==> config.mk <==
export PLATFORM = asap7
export DESIGN_NAME = comparador_4b_reg
export DESIGN_NICKNAME = d
export VERILOG_FILES = /design/src/rtl/comparador_4b_reg.sv
export SDC_FILE = /design/constraint.sdc
export NUM_CORES = 1
export LEC_CHECK = 0
export BUFFER_PORTS_ARGS = -buffer_cell BUFx2_ASAP7_75t_R
export CAP_MARGIN = 40
export CORE_MARGIN = 1
export CORE_UTILIZATION = 47
export CORNER = WC
export CTS_CLUSTER_DIAMETER = 8
export DETAILED_ROUTE_END_ITERATION = 8
export PLACE_DENSITY = 0.75
export SETUP_SLACK_MARGIN = 10.0
export SLEW_MARGIN = 15
export SYNTH_ARGS = -nofsm -noshare
export SYNTH_HDL_FRONTEND = slang
export SYNTH_SLANG_ARGS = --single-unit
==> constraint.sdc <==
# times in ps, capacitances in fF
create_clock -name clk -period 610 [get_ports clk]
set_input_delay 122 -clock clk [delete_from_list [all_inputs] [get_ports clk]]
set_output_delay 122 -clock clk [all_outputs]
set_load 0.5 [all_outputs]
==> src/rtl/comparador_4b_reg.sv <==
// Registered magnitude comparator stage: one-hot G/L/E flags, max/min/|A-B|,
// and saturating per-outcome event counters. One cycle latency, full throughput.
module comparador_4b_reg #(
  parameter int WIDTH = 4,
  parameter int CNT_W = 8
) (
  input  logic             clk,
  input  logic             rstn,
  input  logic [WIDTH-1:0] a,
  input  logic [WIDTH-1:0] b,
  input  logic             in_valid,
  input  logic             signed_mode,
  input  logic             cnt_clr,
  output logic             G,
  output logic             L,
  output logic             E,
  output logic             out_valid,
  output logic [WIDTH-1:0] max_out,
  output logic [WIDTH-1:0] min_out,
  output logic [WIDTH-1:0] abs_diff,
  output logic [CNT_W-1:0] cnt_g,
  output logic [CNT_W-1:0] cnt_l,
  output logic [CNT_W-1:0] cnt_e
);

  localparam logic [CNT_W-1:0] CNT_ONE = {{(CNT_W-1){1'b0}}, 1'b1};
  localparam logic [CNT_W-1:0] CNT_MAX = {CNT_W{1'b1}};

  logic             a_gt_b;
  logic             a_lt_b;
  logic             a_eq_b;
  logic [WIDTH-1:0] max_next;
  logic [WIDTH-1:0] min_next;
  logic [WIDTH-1:0] diff_next;
  logic [2:0]       hit;

  logic             g_reg;
  logic             l_reg;
  logic             e_reg;
  logic             out_valid_reg;
  logic [WIDTH-1:0] max_reg;
  logic [WIDTH-1:0] min_reg;
  logic [WIDTH-1:0] diff_reg;

  always_comb begin
    a_eq_b = (a == b);
    if (signed_mode) begin
      a_gt_b = ($signed(a) > $signed(b));
    end else begin
      a_gt_b = (a > b);
    end
    a_lt_b   = ~a_gt_b & ~a_eq_b;
    max_next = a_lt_b ? b : a;
    min_next = a_lt_b ? a : b;
    // max - min is non-negative and below 2^WIDTH in both modes, so the
    // WIDTH-bit modular difference equals the truncated WIDTH+1-bit one.
    diff_next = max_next - min_next;
    hit       = {a_eq_b, a_lt_b, a_gt_b};
  end

  always_ff @(posedge clk) begin
    if (!rstn) begin
      g_reg         <= 1'b0;
      l_reg         <= 1'b0;
      e_reg         <= 1'b0;
      out_valid_reg <= 1'b0;
      max_reg       <= '0;
      min_reg       <= '0;
      diff_reg      <= '0;
    end else begin
      out_valid_reg <= in_valid;
      if (in_valid) begin
        g_reg    <= a_gt_b;
        l_reg    <= a_lt_b;
        e_reg    <= a_eq_b;
        max_reg  <= max_next;
        min_reg  <= min_next;
        diff_reg <= diff_next;
      end
    end
  end

  // Counter index 0 = greater, 1 = less, 2 = equal; clear beats a same-cycle hit.
  for (genvar gi = 0; gi < 3; gi++) begin : g_cnt
    logic [CNT_W-1:0] cnt_reg;
    always_ff @(posedge clk) begin
      if (!rstn || cnt_clr) begin
        cnt_reg <= '0;
      end else if (in_valid && hit[gi] && (cnt_reg != CNT_MAX)) begin
        cnt_reg <= cnt_reg + CNT_ONE;
      end
    end
  end

  assign G         = g_reg;
  assign L         = l_reg;
  assign E         = e_reg;
  assign out_valid = out_valid_reg;
  assign max_out   = max_reg;
  assign min_out   = min_reg;
  assign abs_diff  = diff_reg;
  assign cnt_g     = g_cnt[0].cnt_reg;
  assign cnt_l     = g_cnt[1].cnt_reg;
  assign cnt_e     = g_cnt[2].cnt_reg;

endmodule

==> results.md, run 1 <==
* Setup Buffers After CTS at 0
* Synth Flop Type: DFFHQNx1
* Worst setup margin at 129 ps
* H-Tree Depth at 2
* CTS Hold Buffers Added at 0
* Status: completed
* Root buffer cell: BUFx2
* Routed Antenna Nets at 0
* Commonest non-fill, non-tap cell in the layout: BUFx2
* Num CTS Buffers at 5
* Pwr dens at 3590 nW/µm²
* Static Leak at 482 nW
* Slew HR at 35.8%
* Sequential share of power at 47.6%
* GR Util M4 at 2.96%
* Min-delay worst type: reg -> reg
* Die Area at 107 µm²
* Sw frac at 25.0%
* Hold Fails Final Rpt at 0
* Internal power at 0.101 mW
* Core box area at 66.9 µm²
* Final Max Tran Viols at 0
* Power Total at 0.136 mW
* Asr flop ratio synth at 0%
* Clock Skew at 8.86 ps
* RD Place Congestion at 0.513
* Layout cell share with drive strength beyond 1 at 45.8%
* WL per Instance at 1.57 µm
* Comb pwr share at 18.3%
* Final TNS setup at 0 ps
* Drt pass-1 iters at 3
* Ant diodes at 0
* Post-Place Cell Area at 36.7 µm²
* Number of max-cap violations at 0
* M3 usage at 12.9%
* Mean Syn Cell Area at 0.123 µm²
* Register bit count reported by yosys at 40
* Area delta synth->final at 15.7%
* GRT overflow at 0
* Via count at 2265
* Unrepaired setup endpoints after global routing: false
* Post-Layout Cell Count at 366
* Fmax at 2080 MHz
* Fin area at 37.8 µm²
* IO Port Bufs at 52
* GR peak layer: M2
* DR vias/cell at 6.19
* Sw Pwr at 0.0339 mW
* Vias in the first global route at 2168
* Synth area leader: DFFHQNx1
* CP max FO at 8
* Die Y at 10.3 µm
* Crit start category: primary input
* Final Net Count at 318
* Worst path slowest cell: OR5x1
* Most frequent cells in the layout: 59 x BUFx2, 50 x INVx1, 40 x DFFHQNx1
* Worst path required time at 667 ps
* Starting Density at 48.8%
* Fin crit period at 481 ps
* Critical path class: in -> reg
* Final wirelength at 575 µm
* Cells after Synth at 266
* Clock power share at 34.1%
* Slowest cell delay on critical path at 91 ps
* Endpoints failing setup at 0
* Clock Latency Late Sink at 82 ps
* Period utilisation layout at 78.8%
* CTS-repair resized insts at 0
* Tot GR Track Use at 6.75%
* Place WS at 45.1 ps
* Fill count at 375
* Setup slack, reg-to-reg at 156 ps
* Worst Setup End Kind: register
* Synth area leaders: DFFHQNx1 36%, AND2x2 7.2%, XNOR2x2 6.9%, INVx1 6.7%, OA211x2 5.0%
* Worst-Margin Slew at 206 ps
* HPWL Detailed at 444 µm
* Clock Pin Slew Worst Setup and Hold Paths at 62 ps
* CTS tree: built
* Syn. warnings at 1
* Std-Cell Rows at 30
* Seq/Total Area, Yosys at 35.7%
* First-pass GRT wire length at 961 µm
* VDD IR max at 0.853 mV
* DR DRC count at 0
* Mapped Area at 32.6 µm²
* Syn nets at 279
* CTS max path bufs at 2
* Iter 0 DRT Violations at 69
* Clk sinks at 40
* M2 Use GR at 14.6%
* Placed Cells incl. Taps at 358
* Top cell type's share of synthesized area at 35.7%
* IO Pins at 53
* Critical path arrival at 538 ps
* Worst-path cell chain: BUFx2 > XOR2x2 > OR4x1 > OR5x1 > OR2x2 > OR3x1 > NAND2x1 > AND3x2
* Largest net degree at the start of global routing at 19
* Netlist cell types at 34
* Die X at 10.3 µm
[layout make-up]
type	count	area (µm²)	share of cell area, %
Multi-Input combinational cell	154	17.1	45.4
Tap cell	60	1.75	4.63
Clock inverter	1	0.0729	0.193
Timing Repair Buffer	54	3.94	10.4
Inverter	50	2.19	5.79
Clock buffer	7	1.01	2.66
Sequential cell	40	11.7	30.9
[routing by layer]
metal  vias up  routed length (µm)
M1         942                   -
M2        1200                 243
M3          93                 264
M4          30                  44
M5           0                  23
M6           0                   0
M7           -                   0
[cells by family after synthesis]
| kind of cell | share of synthesized area, % |
|---|---|
| compound gates | 18.2 |
| xor+xnor | 8.84 |
| fa+ha+maj | 0.804 |
| buf+inv | 11.7 |
| flops | 35.7 |
| simple gates | 24.7 |
[power by group through the flow]
stage          Clock (mW)  Sequential, mW  Combinational (mW)
6_report           0.0462          0.0645              0.0248
5_1_grt            0.0487          0.0647              0.0262
4_1_cts            0.0470          0.0646              0.0250
3_5_place_dp            0          0.0671              0.0249
3_3_place_gp            0          0.0671              0.0247
2_1_floorplan           0          0.0670              0.0211
[final timing paths]
kind | startpoint | cells after the start | end
min reg2reg | cnt_l[7]$_SDFFE_PP0P_ | 1 | cnt_l[7]$_SDFFE_PP0P_
max reg2reg | cnt_e[5]$_SDFFE_PP0P_ | 7 | cnt_e[6]$_SDFFE_PP0P_
max | a[3] | 8 | cnt_e[6]$_SDFFE_PP0P_
min | cnt_l[7]$_SDFFE_PP0P_ | 1 | cnt_l[7]$_SDFFE_PP0P_
[per-stage QoR]
step,util [%],hold slack [ps]
CTS,56.4,83.9
detailed placement,54.8,85.1
finish,56.4,83.1
floorplan,-,80.7
global route,56.4,84.5
global placement,54.8,84.8
[worst max-delay path, delay by kind of cell]
| family | cells | cell delay, ps |
|---|---|---|
| xor gates and xnor gates | 1 | 55 |
| buffers and inverters | 1 | 43 |
| and+or+nand+nor | 6 | 316 |
[Yosys cell counts, types with 6 or more instances]
cell type and count:
OR4x1 6, DFFHQNx1 40, INVx1 50, OR3x1 13, AND2x2 27, AND4x1 6, BUFx2 19, OA21x2 10
NAND2x1 10, OA211x2 14, AND3x1 10, XNOR2x2 14
Note: power is estimated with default switching activity, not from simulation.
==> run 2: changes to the inputs <==
Settings changed: PLACE_DENSITY 0.75 to 0.78.
Clock period 610 ps to 400 ps, I/O delays scaled along.
==> run 2 against run 1 <==
Compared with the run above:
- wire length is 7.7% higher
- setup slack got worse by 120 ps
- clock power grew 30%
- cell count rose by 14%
- largest power group unchanged
==> results.md, run 2 (synthesized netlist as in run 1, its figures left out) <==
* Tot GR Track Use at 7.25% (+0.50 points)
* Worst Setup End Kind: register
* Slowest cell delay on critical path at 73 ps (-18 ps)
* Commonest non-fill, non-tap cell in the layout: BUFx2
* Worst path required time at 457 ps (-210 ps)
* RD Place Congestion at 0.536 (+4.4%)
* Number of max-cap violations at 0 (unchanged)
* Pwr dens at 4840 nW/µm² (+35%)
* WL M3 at 308 µm (+17%)
* Area delta synth->final at 27.6%
* Hold Fails Final Rpt at 0 (unchanged)
* Top sig layer: M5
* Slew HR at 62.0% (+26 points)
* IO Pins at 53 (unchanged)
* WL per Instance at 1.48 µm (-6.0%)
* Fin area at 41.7 µm² (+10%)
* Vias in the first global route at 2292 (+5.7%)
* Most frequent cells in the layout: 108 x BUFx2, 50 x INVx1, 40 x DFFHQNx1
* Final wirelength at 619 µm (+7.7%)
* Multi-input gate area in the final layout at 17.2 µm² (+0.25%)
* Critical path class: in -> reg
* Final Net Count at 371 (+17%)
* Clk sinks at 40 (unchanged)
* Routed length on M4 at 53 µm (+20%)
* Routed Antenna Nets at 0 (unchanged)
* CTS Hold Buffers Added at 0 (unchanged)
* Std-Cell Rows at 30 (unchanged)
* Fin crit period at 388 ps
* Layout cell share with drive strength beyond 1 at 54.6% (+8.8 points)
* Unrepaired setup endpoints after global routing: true
* Sequential cell area at 11.7 µm² (unchanged)
* VDD IR max at 1.41 mV (+66%)
* Critical path arrival at 445 ps (-93 ps)
* Static Leak at 553 nW (+15%)
* Fill count at 387 (+3.2%)
* Ant diodes at 0 (unchanged)
* CP max FO at 4 (-4)
* First-pass GRT wire length at 1010 µm (+5.5%)
* DR vias/cell at 5.97 (-3.6%)
* HPWL Detailed at 492 µm (+11%)
* Clock Pin Slew Worst Setup and Hold Paths at 55 ps (-7 ps)
* Crit start category: primary input
* Worst path slowest cell: OR5x1
* Die Area at 107 µm² (unchanged)
* Largest net degree at the start of global routing at 19 (unchanged)
* Root buffer cell: BUFx2
* Status: completed
* Post-Layout Cell Count at 419 (+14%)
* Die X at 10.3 µm (unchanged)
* Period utilisation layout at 97.0%
* Final Max Tran Viols at 0 (unchanged)
* Drt pass-1 iters at 2 (-1)
* Fmax at 2580 MHz
* Post-Place Cell Area at 40.5 µm² (+10%)
* GRT overflow at 0 (unchanged)
* Worst-Margin Slew at 122 ps (-83.8 ps)
* Min-delay worst type: in -> reg
* Die Y at 10.3 µm (unchanged)
* Placed Cells incl. Taps at 407 (+14%)
* H-Tree Depth at 2 (unchanged)
* CTS max path bufs at 2 (unchanged)
* Worst-path cell chain: BUFx2 > XOR2x2 > OR4x1 > OR5x1 > OR2x2 > OR3x1 > NAND2x1 > AND3x2
* Clock Skew at 7.18 ps (-1.68 ps)
* IO Port Bufs at 52 (unchanged)
* Via count at 2500 (+10%)
* Iter 0 DRT Violations at 28 (-59%)
* Endpoints failing setup at 0 (unchanged)
* DR DRC count at 0 (unchanged)
* Num CTS Buffers at 5 (unchanged)
* Starting Density at 48.8% (unchanged)
* Clock Latency Late Sink at 80 ps (-2 ps)
* Core box area at 66.9 µm² (unchanged)
* M2 WL at 240 µm (-1.2%)
* CTS tree: built
run 2: changes by cell type in the layout (fill, tap and decap cells not counted):
cell,delta
BUFx24,-1
BUFx10,+1
BUFx6f,+2
BUFx2,+49
AO22x2,+1
AND3x1,-1
AND4x2,+1
AND4x1,-1
BUFx3,+2
INVx3,-1
AO22x1,-1
BUFx4f,+1
AND3x2,+1
run 2: through the flow:
step	setup TNS (ps)	setup WS [ps]	util, %	hold WS [ps]	power [mW]
floorplan	-950	-105	-	80.7	0.137
global placement	-1574	-82.3	60.5	92.1	0.145
detailed placement	-1652	-84.7	60.5	91.6	0.146
CTS	0	9.67	61.9	32.3	0.202
global route	0	7.47	62.2	29.8	0.207
finish	0	11.9	62.2	35.7	0.202
run 2: repair_timing:
item | 4_1_cts | 5_1_grt
endpoints found under the setup margin | 2 | 9
resized for setup | 0 | 1
pin swaps | 5 | 6
setup buffers | 1 | 3
run 2: worst paths after layout:
check,cells past startpoint,slack [ps],endpoint,start
setup reg to reg,6,18,cnt_g[5]$_SDFFE_PP0P_,cnt_g[0]$_SDFFE_PP0P_
setup / recovery,8,12,cnt_e[6]$_SDFFE_PP0P_,b[0]
hold reg to reg,1,91,cnt_l[3]$_SDFFE_PP0P_,cnt_l[3]$_SDFFE_PP0P_
hold / removal,2,36,out_valid$_SDFF_PN0_,rstn
run 2: cell type report:
type	count	share of cell area [%]
Clock buffer	8	2.14
Tap cell	60	4.20
Multi-Input combinational cell	154	41.3
Inverter	50	5.25
Sequential cell	40	28.0
Timing Repair Buffer	107	19.1
run 2: per-layer routing:
layer | global-route usage [%] | vias to the layer above
M7 | 0 | -
M5 | 2.10 | 0
M1 | - | 1048
M3 | 14.9 | 119
M6 | 0 | 0
M4 | 2.96 | 29
M2 | 15.1 | 1304
run 2: power by group:
group | switching [mW] | internal (mW)
sequential | 0.00135 | 0.0967
combinational | 0.0199 | 0.0231
clock | 0.0300 | 0.0299
run 2: critical path, delay by kind of cell:
family | cells | cell delay (ps)
AND/OR/NAND/NOR | 6 | 288
XOR/XNOR | 1 | 45
buffers and inverters | 1 | 31
==> run 3: changes to the inputs <==
Settings changed: ABC_AREA from default to 1.
==> run 3 against run 2 <==
Compared with the run above:
- the run now ends with setup timing unresolved
- final area is 11% higher
- flip-flop and latch count stayed put
- via count is 6.2% higher
- sequential share of layout area is 2.7 points lower
- largest cell class unchanged
==> results.md, run 3 <==
* Die X at 10.4 µm (+0.76%)
* CTS tree: built
* Area delta synth->final at 38.3%
* Min-delay worst type: in -> reg
* Layout cell share with drive strength beyond 1 at 49.5% (-5.1 points)
* RD Place Congestion at 0.545 (+1.7%)
* Clk sinks at 40 (unchanged)
* CTS Hold Buffers Added at 0 (unchanged)
* HPWL Detailed at 511 µm (+3.8%)
* VDD IR max at 1.80 mV (+28%)
* Final wirelength at 623 µm (+0.65%)
* Iter 0 DRT Violations at 13 (-54%)
* Multi-input gate area in the final layout at 18.4 µm² (+7.1%)
* Slew HR at 44.8% (-17 points)
* Root buffer cell: BUFx2
* Crit start category: register
* Register bit count reported by yosys at 40 (unchanged)
* GRT overflow at 0 (unchanged)
* Period utilisation layout at 105% (+7.7 points)
* Worst setup margin at -18.7 ps (-30.6 ps)
* Endpoints failing setup at 6 (+6)
* Mapped Area at 33.3 µm² (+1.9%)
* Cells after Synth at 282 (+6.0%)
* Setup slack, reg-to-reg at -19 ps (-36 ps)
* Mean Syn Cell Area at 0.118 µm² (-3.9%)
* Power Total at 0.226 mW (+12%)
* Worst Setup End Kind: register
* Unrepaired setup endpoints after global routing: true
* DR DRC count at 0 (unchanged)
* Synth top cells by count: 58 x INVx1, 40 x DFFHQNx1, 23 x NAND2x1
* Final TNS setup at -73.5 ps (-73.5 ps)
* Post-Layout Cell Count at 472 (+13%)
* Post-Place Cell Area at 43.0 µm² (+6.2%)
* Sequential cell area at 11.7 µm² (unchanged)
* Worst path required time at 472 ps (+15 ps)
* Via count at 2654 (+6.2%)
* Top cell type's share of synthesized area at 35.1% (-0.67 points)
* Most frequent cells in the layout: 120 x BUFx2, 50 x INVx1, 40 x DFFHQNx1
* Synth area leaders: DFFHQNx1 35%, INVx1 7.6%, OAI21x1 7.4%, NAND2x1 6.0%, NOR2x1 5.8%
* Starting Density at 49.1% (+0.30 points)
* Tot GR Track Use at 7.11% (-0.15 points)
* Die Y at 10.4 µm (+0.76%)
* Failing checks: setup timing
* Final Max Tran Viols at 0 (unchanged)
* Critical path arrival at 491 ps (+45 ps)
* Routed length on M4 at 48 µm (-9.4%)
* Static Leak at 624 nW (+13%)
* Num CTS Buffers at 5 (unchanged)
* M2 WL at 262 µm (+9.2%)
* IO Port Bufs at 52 (unchanged)
* Place WS at -88.0 ps (-3.35 ps)
* Placed Cells incl. Taps at 445 (+9.3%)
* DR vias/cell at 5.62 (-5.8%)
* Clock Pin Slew Worst Setup and Hold Paths at 68 ps (+13 ps)
* Std-Cell Rows at 30 (unchanged)
* Commonest non-fill, non-tap cell in the layout: BUFx2
* WL per Instance at 1.32 µm (-11%)
* WL M3 at 283 µm (-8.1%)
* End-of-flow core utilization at 67.9% (+5.6 points)
* CTS max path bufs at 2 (unchanged)
* Critical path class: reg -> reg
* Fmax at 2390 MHz (-7.3%)
* Clock Latency Late Sink at 84 ps (+4 ps)
* Netlist cell types at 29 (-15%)
* Number of max-cap violations at 0 (unchanged)
* Seq/Total Area, Yosys at 35.1% (-0.67 points)
* Synth Flop Type: DFFHQNx1
* Syn nets at 295 (+5.7%)
* Die Area at 108 µm² (+1.5%)
* Vias in the first global route at 2560 (+12%)
* Hold Slack at 21.6 ps (-14.1 ps)
* Drt pass-1 iters at 3 (+1)
* Worst-Margin Slew at 177 ps (+54.9 ps)
* Fin crit period at 419 ps (+30.6 ps)
* Final Net Count at 424 (+14%)
* Pwr dens at 4910 nW/µm² (+1.4%)
* Syn. warnings at 1 (unchanged)
* Routed Antenna Nets at 0 (unchanged)
* Largest net degree at the start of global routing at 15 (-4)
* Status: finished, violations left
* Hold Fails Final Rpt at 0 (unchanged)
* First-pass GRT wire length at 1040 µm (+2.1%)
* Asr flop ratio synth at 0% (unchanged)
* Ant diodes at 0 (unchanged)
* Core box area at 67.8 µm² (+1.3%)
* Fill count at 377 (-2.6%)
* Synth area leader: DFFHQNx1
* Count leader, synth: INVx1
* IO Pins at 53 (unchanged)
* CP max FO at 4 (unchanged)
* Clock Skew at 9.65 ps (+2.47 ps)
* H-Tree Depth at 2 (unchanged)
* Fin area at 46.0 µm² (+11%)
==> run 3: cell types whose count changed after synthesis, moves of 11 or more <==
| cell | before | now |
|---|---|---|
| NOR2x1 | 3 | 22 |
| OA211x2 | 14 | 3 |
| OR3x1 | 13 | 1 |
| OAI21x1 | 5 | 21 |
| XNOR2x2 | 14 | 3 |
| AOI21x1 | 4 | 15 |
| AND2x2 | 27 | 12 |
| NAND2x1 | 10 | 23 |
==> run 3: final timing paths <==
kind	from	cells past startpoint	to
max	cnt_l[1]$_SDFFE_PP0P_	11	cnt_l[2]$_SDFFE_PP0P_
min reg2reg	cnt_e[7]$_SDFFE_PP0P_	1	cnt_e[7]$_SDFFE_PP0P_
max reg2reg	cnt_l[1]$_SDFFE_PP0P_	11	cnt_l[2]$_SDFFE_PP0P_
min	rstn	2	max_out[3]$_SDFFE_PN0P_
==> run 3: cells by family (layout without fill, tap and decap cells) <==
| kind of cell | after synthesis | after routing | synth area share (%) |
|---|---|---|---|
| simple gates | 87 | 87 | 25.7 |
| compound gates | 78 | 78 | 26.0 |
| buf+inv | 72 | 202 | 10.9 |
| flops | 40 | 40 | 35.1 |
| xor+xnor | 5 | 5 | 2.41 |
==> run 3: layout make-up <==
type,instances,area share (%)
inverter,62,6.43
sequential,40,25.3
tap,60,3.80
timing repair buffer,132,22.3
clock inverter,2,0.412
multi-input combinational,170,40.0
clock buffer,6,1.74
==> run 3: per-layer routing <==
metal  track usage, %  part of all wire (%)
M6                  0                     0
M7                  0                     0
M5               2.73                   4.7
M2               16.1                    42
M4               2.48                   7.7
M3               13.5                    45
==> run 3: timing repair <==
item,4_1_cts,5_1_grt
gates resized for setup,7,13
setup buffers,10,9
pin swaps,16,28
setup endpoints to repair,14,21
==> run 3: where the power goes <==
group / switching (mW) / internal, mW / leakage, nW
logic: 0.0312 / 0.0290 / 502
registers: 0.00136 / 0.0974 / 105
clock network: 0.0342 / 0.0322 / 17.8
==> run 3: worst max-delay path, stage by stage, from the launching register on <==
cell,delay [ps]
DFFHQNx1,99
NOR2x1,26
AND3x1,47
NAND2x1,21
NOR2x1,22
AND3x1,44
INVx2,16
NAND2x2,25
INVx5,19
NAND2x2,19
OR2x2,33
AND3x4,35
